**config.mk**
```make
export PLATFORM = ihp-sg13g2
export DESIGN_NAME = rv32i_mem_arbiter
export DESIGN_NICKNAME = d
export VERILOG_FILES = /design/src/rtl/rv32i_mem_arbiter.sv
export SDC_FILE = /design/constraint.sdc
export NUM_CORES = 1
export LEC_CHECK = 0
export BUFFER_PORTS_ARGS = -buffer_cell sg13g2_buf_1
export CORE_UTILIZATION = 49
export CTS_BUF_LIST = sg13g2_buf_2
export CTS_CLUSTER_DIAMETER = 100
export DETAILED_ROUTE_END_ITERATION = 8
export PLACE_DENSITY = 0.79
export SLEW_MARGIN = 20
export SYNTH_ARGS = -nofsm -noshare
export SYNTH_HDL_FRONTEND = slang
export SYNTH_SLANG_ARGS = --single-unit
```
**constraint.sdc**
```tcl
create_clock -name clk -period 2.24 [get_ports clk]
set_input_delay 0.448 -clock clk [delete_from_list [all_inputs] [get_ports clk]]
set_output_delay 0.448 -clock clk [all_outputs]
set_load 0.05 [all_outputs]
```
**src/rtl/rv32i_mem_arbiter.sv**
```systemverilog
// Arbitrates a single-port unified memory between the fetch and load/store ports.
// Round-robin on contention, one transaction in flight, timeout-backed response.
module rv32i_mem_arbiter #(
  parameter int ADDR_W  = 32,
  parameter int DATA_W  = 32,
  parameter int TIMEOUT = 15
) (
  input  logic                clk,
  input  logic                rst,
  input  logic                if_req,
  input  logic [ADDR_W-1:0]   if_addr,
  output logic                if_gnt,
  output logic                if_rvalid,
  output logic [DATA_W-1:0]   if_rdata,
  output logic                if_err,
  input  logic                d_req,
  input  logic                d_we,
  input  logic [ADDR_W-1:0]   d_addr,
  input  logic [DATA_W-1:0]   d_wdata,
  input  logic [DATA_W/8-1:0] d_wstrb,
  output logic                d_gnt,
  output logic                d_rvalid,
  output logic [DATA_W-1:0]   d_rdata,
  output logic                d_err,
  output logic                mem_req,
  output logic                mem_we,
  output logic [ADDR_W-1:0]   mem_addr,
  output logic [DATA_W-1:0]   mem_wdata,
  output logic [DATA_W/8-1:0] mem_wstrb,
  input  logic                mem_gnt,
  input  logic                mem_rvalid,
  input  logic [DATA_W-1:0]   mem_rdata
);

  localparam logic [7:0] TO_LAST = 8'(TIMEOUT - 1);

  typedef enum logic [1:0] {IDLE, ISSUE, RESP} state_t;

  state_t     state, state_next;
  logic       owner;       // 1 = data port, 0 = fetch port
  logic       last_owner;
  logic [7:0] cnt;
  logic       win_if, win_d, resp_ok, resp_to, resp_any;

  always_comb begin
    state_next = state;
    win_if     = 1'b0;
    win_d      = 1'b0;
    resp_ok    = 1'b0;
    resp_to    = 1'b0;
    case (state)
      IDLE: begin
        // Fetch wins when alone, or when contested and data went last.
        if (if_req && (!d_req || last_owner)) begin
          win_if     = 1'b1;
          state_next = ISSUE;
        end else if (d_req) begin
          win_d      = 1'b1;
          state_next = ISSUE;
        end
      end
      ISSUE: begin
        if (mem_gnt) state_next = RESP;
      end
      RESP: begin
        if (mem_rvalid) begin
          resp_ok    = 1'b1;
          state_next = IDLE;
        end else if (cnt == TO_LAST) begin
          resp_to    = 1'b1;
          state_next = IDLE;
        end
      end
      default: state_next = IDLE;
    endcase
  end

  assign resp_any = resp_ok | resp_to;

  always_ff @(posedge clk) begin
    if (!rst) state <= IDLE;
    else      state <= state_next;
  end

  always_ff @(posedge clk) begin
    if (!rst) begin
      owner      <= 1'b0;
      last_owner <= 1'b1;
      cnt        <= '0;
      if_gnt     <= 1'b0;
      if_rvalid  <= 1'b0;
      if_rdata   <= '0;
      if_err     <= 1'b0;
      d_gnt      <= 1'b0;
      d_rvalid   <= 1'b0;
      d_rdata    <= '0;
      d_err      <= 1'b0;
      mem_req    <= 1'b0;
      mem_we     <= 1'b0;
      mem_addr   <= '0;
      mem_wdata  <= '0;
      mem_wstrb  <= '0;
    end else begin
      if_gnt    <= win_if;
      d_gnt     <= win_d;
      if_rvalid <= resp_any & ~owner;
      if_err    <= resp_to & ~owner;
      d_rvalid  <= resp_any & owner;
      d_err     <= resp_to & owner;

      if (win_if) begin
        mem_req    <= 1'b1;
        mem_we     <= 1'b0;
        mem_addr   <= if_addr;
        mem_wdata  <= '0;
        mem_wstrb  <= '0;
        owner      <= 1'b0;
        last_owner <= 1'b0;
      end else if (win_d) begin
        mem_req    <= 1'b1;
        mem_we     <= d_we;
        mem_addr   <= d_addr;
        mem_wdata  <= d_wdata;
        mem_wstrb  <= d_wstrb;
        owner      <= 1'b1;
        last_owner <= 1'b1;
      end

      if (state == ISSUE && mem_gnt) begin
        mem_req <= 1'b0;
        cnt     <= '0;
      end else if (state == RESP && !resp_any) begin
        cnt <= cnt + 8'd1;
      end

      // A timed-out response returns zero data; otherwise rdata holds.
      if (resp_any && !owner) if_rdata <= resp_ok ? mem_rdata : '0;
      if (resp_any && owner)  d_rdata  <= resp_ok ? mem_rdata : '0;
    end
  end

endmodule

```
==> flow_summary_export.csv, run 1 <==
group,metric,value,unit
status,status,"finished with violations",
status,violations,"max-fanout violations",
clock_network,cts_buffers,49,
clock_network,path_clk_slew,60,ps
synthesis,ys_ff_latch,152,
detailed_routing,ant_nets,0,
floorplanning,die_area,39600,um^2
sta,worst_pin_slew,328,ps
detailed_routing,post_drt_wl_per_cell,24.2,um
floorplanning,rows,43,
floorplanning,nWellTaps,0,
worst_setup_path,rr_worst_depth,7,
clock_network,cts_setup_buffers,0,
sta,relSlewSlack,86.9,%
worst_setup_path,critPathMaxFanout,8,
synthesis,yosysWarnings,1,
synthesis,yosysSeqAreaShare,56.5,%
global_routing,grt_overflow_total,0,
clock_network,cts_resized,0,
placement,dpl.cell_count,1242,
pwr,p_per_area,333,nW/um^2
pwr,leakage,669,nW
sta,setup_slack,739,ps
clock_network,ctsLongestPathBuffers,3,
sta,setup_violations,0,
floorplanning,coreArea,26600,um^2
global_routing,grt_max_degree,17,
cells_and_area,final_nets,1432,
worst_setup_path,crit_end,"d_rdata[21]",
hold_path,hp-class,"primary input to flip-flop",
global_routing,grt_antenna_before_repair,0,
placement,pre_cts_slack,627,ps
detailed_routing,drt_pass1_iterations,4,
synthesis,synth.distinct_cells,30,
sta,clock_skew,23.5,ps
cells_and_area,syn2layout_area_growth,27.0,%
synthesis,synth_area,13200,um^2
sta,rsz0062_at_grt,"no",
global_routing,grt_pass1_wl,48100,um
synthesis,postSynthAreaPerCell,16.6,um^2
floorplanning,pin_count,279,
sta,final_max_slew_viol_count,0,
sta,tns,0,ps
cells_and_area,diodes,0,
sta,post-route-period-util,67.0,%
placement,place_area,16200,um^2
worst_setup_path,arrival,1800,ps
cells_and_area,fillers,1444,
placement,routabilityCongestion,0.593,
clock_network,ctsHtreeMaxLevel,5,
sta,fanout_violations,1,
cells_and_area,seq_area,7450,um^2
detailed_routing,viasPerCell,5.39,
hold_path,hold_depth,3,
clock_network,clock_sinks,152,
detailed_routing,finalWirelength,31500,um
floorplanning,initial_core_util,49.5,%
worst_setup_path,r2r_start,"owner",
cells_and_area,layout-drive-gt1-share,4.39,%
synthesis,synthCells,793,
cells_and_area,fin_area,16700,um^2
global_routing,first_global_vias,7177,
detailed_routing,num_vias,7007,
detailed_routing,drc,0,
cells_and_area,multi_input_area,4980,um^2
cells_and_area,final_util,62.9,%
clock_network,holdBufCountCts,0,
worst_setup_path,crit_path_start_kind,"flip-flop",
sta,fmax,0.666,GHz
clock_network,clk_latency,440,ps
job,cap_violations,0,
global_routing,grt_usage,10.5,%
floorplanning,die_w,199,um
floorplanning,die_h,199,um
clock_network,cts_tree,"built",
clock_network,root_buffer,"buf_2",
placement,io_buffers,278,
worst_setup_path,r2r_slack,740,ps
sta,period_needed,1500,ps
worst_setup_path,worstPathRequired,2540,ps
worst_setup_path,reg2reg_to,"d_rdata[21]",
cells_and_area,final_cell_count_no_fill,1299,
worst_setup_path,end_kind,"flip-flop",
worst_setup_path,startpoint,"owner",
detailed_routing,drtIter0Drc,365,
sta,hold_viol_final,0,
pwr,max-vdd-ir-drop,5.34,mV
placement,dp_hpwl,25800,um
worst_setup_path,worstSetupPathType,"flip-flop to flip-flop",
==> metal layers <==
metal	GRT usage [%]	up-vias	wire (um)
Metal3	16.0	129	13500
Metal4	0	0	804
Metal5	0	-	0
Metal1	-	3667	-
Metal2	27.1	3211	17200
==> synthesized netlist by cell type, drive strengths merged <==
| master | number | area share, % |
|---|---|---|
| nand2 | 164 | 9.1 |
| dfrbpq | 152 | 57 |
| a21oi | 149 | 10 |
| nor2 | 75 | 4.2 |
| buf | 71 | 5.4 |
| nor3 | 36 | 2.5 |
| nand3b | 35 | 3.4 |
| o21ai | 35 | 2.4 |
| a22oi | 33 | 2.7 |
| xor2 | 7 | 0.77 |
| nand3 | 6 | 0.41 |
| nand2b | 5 | 0.34 |
| nor2b | 5 | 0.37 |
| inv | 4 | 0.17 |
| nand4 | 3 | 0.25 |
| nor4 | 3 | 0.33 |
| and2 | 2 | 0.14 |
| and3 | 2 | 0.19 |
| and4 | 2 | 0.22 |
| or2 | 2 | 0.14 |
| a21o | 1 | 0.096 |
| tiehi | 1 | 0.055 |
==> registers in the layout (all words and copies together), names as in the netlist <==
signal / flops
cnt: 8
d_err: 1
d_gnt: 1
d_rdata: 32
d_rvalid: 1
if_err: 1
if_gnt: 1
if_rdata: 32
if_rvalid: 1
last_owner: 1
mem_addr: 32
mem_req: 1
mem_wdata: 32
mem_we: 1
mem_wstrb: 4
owner: 1
state: 2
==> cells by family after synthesis <==
kind of cell           after synthesis  synth area share [%]
buffers and inverters               75                  5.61
AND/OR/NAND/NOR                    340                  21.5
AO/OA/AOI/OAI                      218                  15.5
flip-flops                         152                  56.5
other                                1                0.0551
XOR/XNOR                             7                 0.772
==> placed cells by master (no fill, tap or decap) <==
master,count
buf_1,366
nand2_1,163
dfrbpq_1,152
tiehi,152
a21oi_1,149
nor2_1,74
buf_2,52
nor3_1,35
nand3b_1,35
o21ai_1,35
a22oi_1,33
inv_1,12
xor2_1,7
nand3_1,6
nand2b_1,5
nor2b_1,4
nand4_1,3
and3_1,2
or2_1,2
and4_1,2
nor4_1,2
and2_1,2
nor2_2,1
nor3_2,1
nor4_2,1
a21o_1,1
nor2b_2,1
nand2_2,1
==> critical path, stage by stage (launching register included) <==
cell and delay (ps):
dfrbpq_1 300, nand3b_1 340, buf_1 180, buf_1 120, buf_1 150, nor2_1 120
o21ai_1 80, a21oi_1 70
==> how the worst min path moves through the flow <==
stage,start,endpoint,slack (ps)
2_1_floorplan,cnt[0],cnt[0],300
3_3_place_gp,mem_req,mem_req,280
3_5_place_dp,mem_req,mem_req,280
4_1_cts,if_addr[26],mem_addr[26],140
5_1_grt,if_addr[10],mem_addr[10],90
6_report,if_addr[7],mem_addr[7],160
==> metrics by stage <==
stage               power (mW)  hold WS (ps)
floorplan                 4.35           304
global placement          4.52           284
global route              5.77          86.7
detailed placement        4.53           280
CTS                       5.58           136
finish                    5.57           160
==> cell type report <==
class | instances | share of cell area (%)
flip-flops and latches | 152 | 44.5
multi-input cells | 565 | 29.8
repair buffers | 369 | 16.0
tie cells | 152 | 6.60
clock buffers | 49 | 2.66
clock inverters | 8 | 0.260
inverters | 4 | 0.130
==> power breakdown <==
group / switching [mW] / internal [mW] / total (mW)
sequential: 0.0470 / 3.80 / 3.85
clock: 0.653 / 0.442 / 1.09
combinational: 0.458 / 0.171 / 0.629
total: 1.16 / 4.41 / 5.57
Note: power is estimated with default switching activity, not from simulation.
==> run 2: changes to the inputs <==
--- a/config.mk
+++ b/config.mk
@@ -6,7 +6,7 @@
 export NUM_CORES = 1
 export LEC_CHECK = 0
 export BUFFER_PORTS_ARGS = -buffer_cell sg13g2_buf_1
-export CORE_UTILIZATION = 49
+export CORE_UTILIZATION = 47
 export CTS_BUF_LIST = sg13g2_buf_2
 export CTS_CLUSTER_DIAMETER = 100
 export DETAILED_ROUTE_END_ITERATION = 8
==> constraint.sdc (replaced) <==
create_clock -name clk -period 1.3 [get_ports clk]
set_input_delay 0.26 -clock clk [delete_from_list [all_inputs] [get_ports clk]]
set_output_delay 0.26 -clock clk [all_outputs]
set_load 0.05 [all_outputs]
==> run 2 against run 1 <==
Compared with the run above: largest cell class unchanged; the run still ends with max-fanout violations unresolved; maximum frequency up 19%; setup slack worse by 700 ps; first-iteration DRC count up 78%; critical endpoint is now mem_addr[26].
==> flow_summary_export.csv, run 2 (synthesis results as in run 1) <==
group,metric,value,unit
cells_and_area,fillers,1292,
sta,setup_slack,37.4,ps
placement,pre_cts_slack,-64.3,ps
global_routing,grt_antenna_before_repair,0,
floorplanning,pin_count,279,
status,violations,"max-fanout violations",
detailed_routing,num_vias,8084,
cells_and_area,final_common_cell,"buf_1",
detailed_routing,ant_nets,0,
cells_and_area,seq_area,7450,um^2
clock_network,path_clk_slew,70,ps
pwr,pwr-share-seq,66.6,%
detailed_routing,viasPerCell,5.71,
floorplanning,initial_core_util,48.5,%
sta,fmax,0.792,GHz
cells_and_area,syn2layout_area_growth,41.3,%
global_routing,gr-usage-metal2,30.7,%
clock_network,cts_buffers,49,
sta,post-route-period-util,97.1,%
worst_setup_path,worstSetupPathType,"flip-flop to flip-flop",
pwr,total_power,9.95,mW
detailed_routing,drtIter0Drc,651,
clock_network,ctsLongestPathBuffers,3,
cells_and_area,layout-drive-gt1-share,6.36,%
detailed_routing,drt_pass1_iterations,5,
sta,period_needed,1260,ps
floorplanning,die_h,202,um
worst_setup_path,max_stage_delay,290,ps
clock_network,clock_sinks,152,
global_routing,grt_usage,11.7,%
cells_and_area,final_cell_count_no_fill,1415,
cells_and_area,multi_input_area,4980,um^2
floorplanning,die_area,41000,um^2
clock_network,cts_tree,"built",
worst_setup_path,critPathMaxFanout,8,
placement,dp_hpwl,26800,um
job,cap_violations,0,
pwr,switching_share,21.7,%
global_routing,grt_util_metal4,1.07,%
detailed_routing,finalWirelength,39200,um
clock_network,root_buffer,"buf_2",
cells_and_area,diodes,0,
detailed_routing,drc,0,
hold_path,hp-class,"primary input to flip-flop",
pwr,comb_power_share,13.8,%
worst_setup_path,crit_path_start_kind,"flip-flop",
global_routing,grt_overflow_total,0,
clock_network,ctsHtreeMaxLevel,5,
pwr,power.share.clock,19.6,%
placement,io_buffers,278,
sta,whs,59.0,ps
sta,setup_violations,0,
worst_setup_path,cpMostUsedCell,"buf_1",
floorplanning,rows,43,
floorplanning,nWellTaps,0,
global_routing,use_metal3,16.8,%
pwr,leakage,638,nW
worst_setup_path,end_kind,"flip-flop",
global_routing,grt_pass1_wl,55000,um
sta,relSlewSlack,89.1,%
sta,clock_skew,20.2,ps
worst_setup_path,crit_chain,"nor2_2 -> buf_1 -> and4_1 -> buf_1 -> a22oi_1 -> nand2_1",
floorplanning,die_w,202,um
cells_and_area,final_cell_mix,"buf_1 (353), nand2_1 (163), tiehi (152)",
sta,tns,0,ps
global_routing,top_usage_layer,"Metal2",
pwr,p_sw,2.16,mW
floorplanning,coreArea,27200,um^2
sta,final_max_slew_viol_count,0,
worst_setup_path,worstPathRequired,1630,ps
detailed_routing,post_drt_wl_per_cell,27.7,um
pwr,max-vdd-ir-drop,8.52,mV
pwr,p_per_area,535,nW/um^2
placement,dpl.cell_count,1257,
clock_network,clk_latency,450,ps
pwr,intPower,7.79,mW
sta,fanout_violations,1,
sta,worst_pin_slew,273,ps
worst_setup_path,arrival,1590,ps
placement,routabilityCongestion,0.596,
status,status,"finished with violations",
worst_setup_path,critPathSlowestCell,"and4_1",
global_routing,grt_max_degree,17,
cells_and_area,final_nets,1548,
global_routing,first_global_vias,7706,
sta,hold_viol_final,0,
[run 2: cell types whose count changed in the layout (fill, tap and decap cells not counted), sizes merged]
| cell | change |
|---|---|
| dlygate4sd3 | +99 |
| buf | +17 |
[run 2: area by class of cell]
class	instances	share of cell area (%)
clock inverters	8	0.234
inverters	4	0.117
multi-input cells	565	26.8
tie cells	152	5.93
flip-flops and latches	152	40.0
clock buffers	49	2.39
repair buffers	485	24.5
[run 2: final timing paths]
path,startpoint,end,slack [ps],depth (start not counted)
worst max register to register,state[0],mem_addr[26],40,6
worst min register to register,mem_req,mem_req,300,2
worst max-delay path,state[0],mem_addr[26],40,6
worst min-delay path,d_addr[5],mem_addr[5],60,3
[run 2: power by group through the flow]
stage | registers, mW | clock network [mW] | logic, mW
after floorplan | 7.03 | 0 | 0.464
after global placement | 6.72 | 0 | 1.10
after detailed placement | 6.73 | 0 | 1.12
after CTS | 6.62 | 1.93 | 1.25
after global routing | 6.63 | 2.16 | 1.46
final | 6.63 | 1.95 | 1.37
[run 2: worst max-delay path: cells and delay by family, from the launching register on]
| family | cells | cell delay (ps) |
|---|---|---|
| DFF | 1 | 250 |
| AOI/OAI and AO/OA | 1 | 140 |
| and+or+nand+nor | 3 | 460 |
| buffers and inverters | 2 | 320 |
[run 2: metrics by stage]
step | util, % | instance area, um^2
floorplan | - | 14300
global placement | 60.6 | 16500
detailed placement | 60.7 | 16500
CTS | 66.7 | 18100
global route | 68.5 | 18600
finish | 68.5 | 18600
[run 2: timing repair]
item,CTS,global route
setup buffers,2,0
gates cloned,0,0
setup endpoints to repair,9,20
resized for setup,2,8
hold buffers,69,30
pin swaps,1,0
endpoints found under the hold margin,68,30
[run 2: per-layer routing]
| layer | wire length [um] | share of wire, % |
|---|---|---|
| Metal5 | 0 | 0 |
| Metal4 | 3290 | 8.4 |
| Metal3 | 15200 | 39 |
| Metal2 | 20700 | 53 |
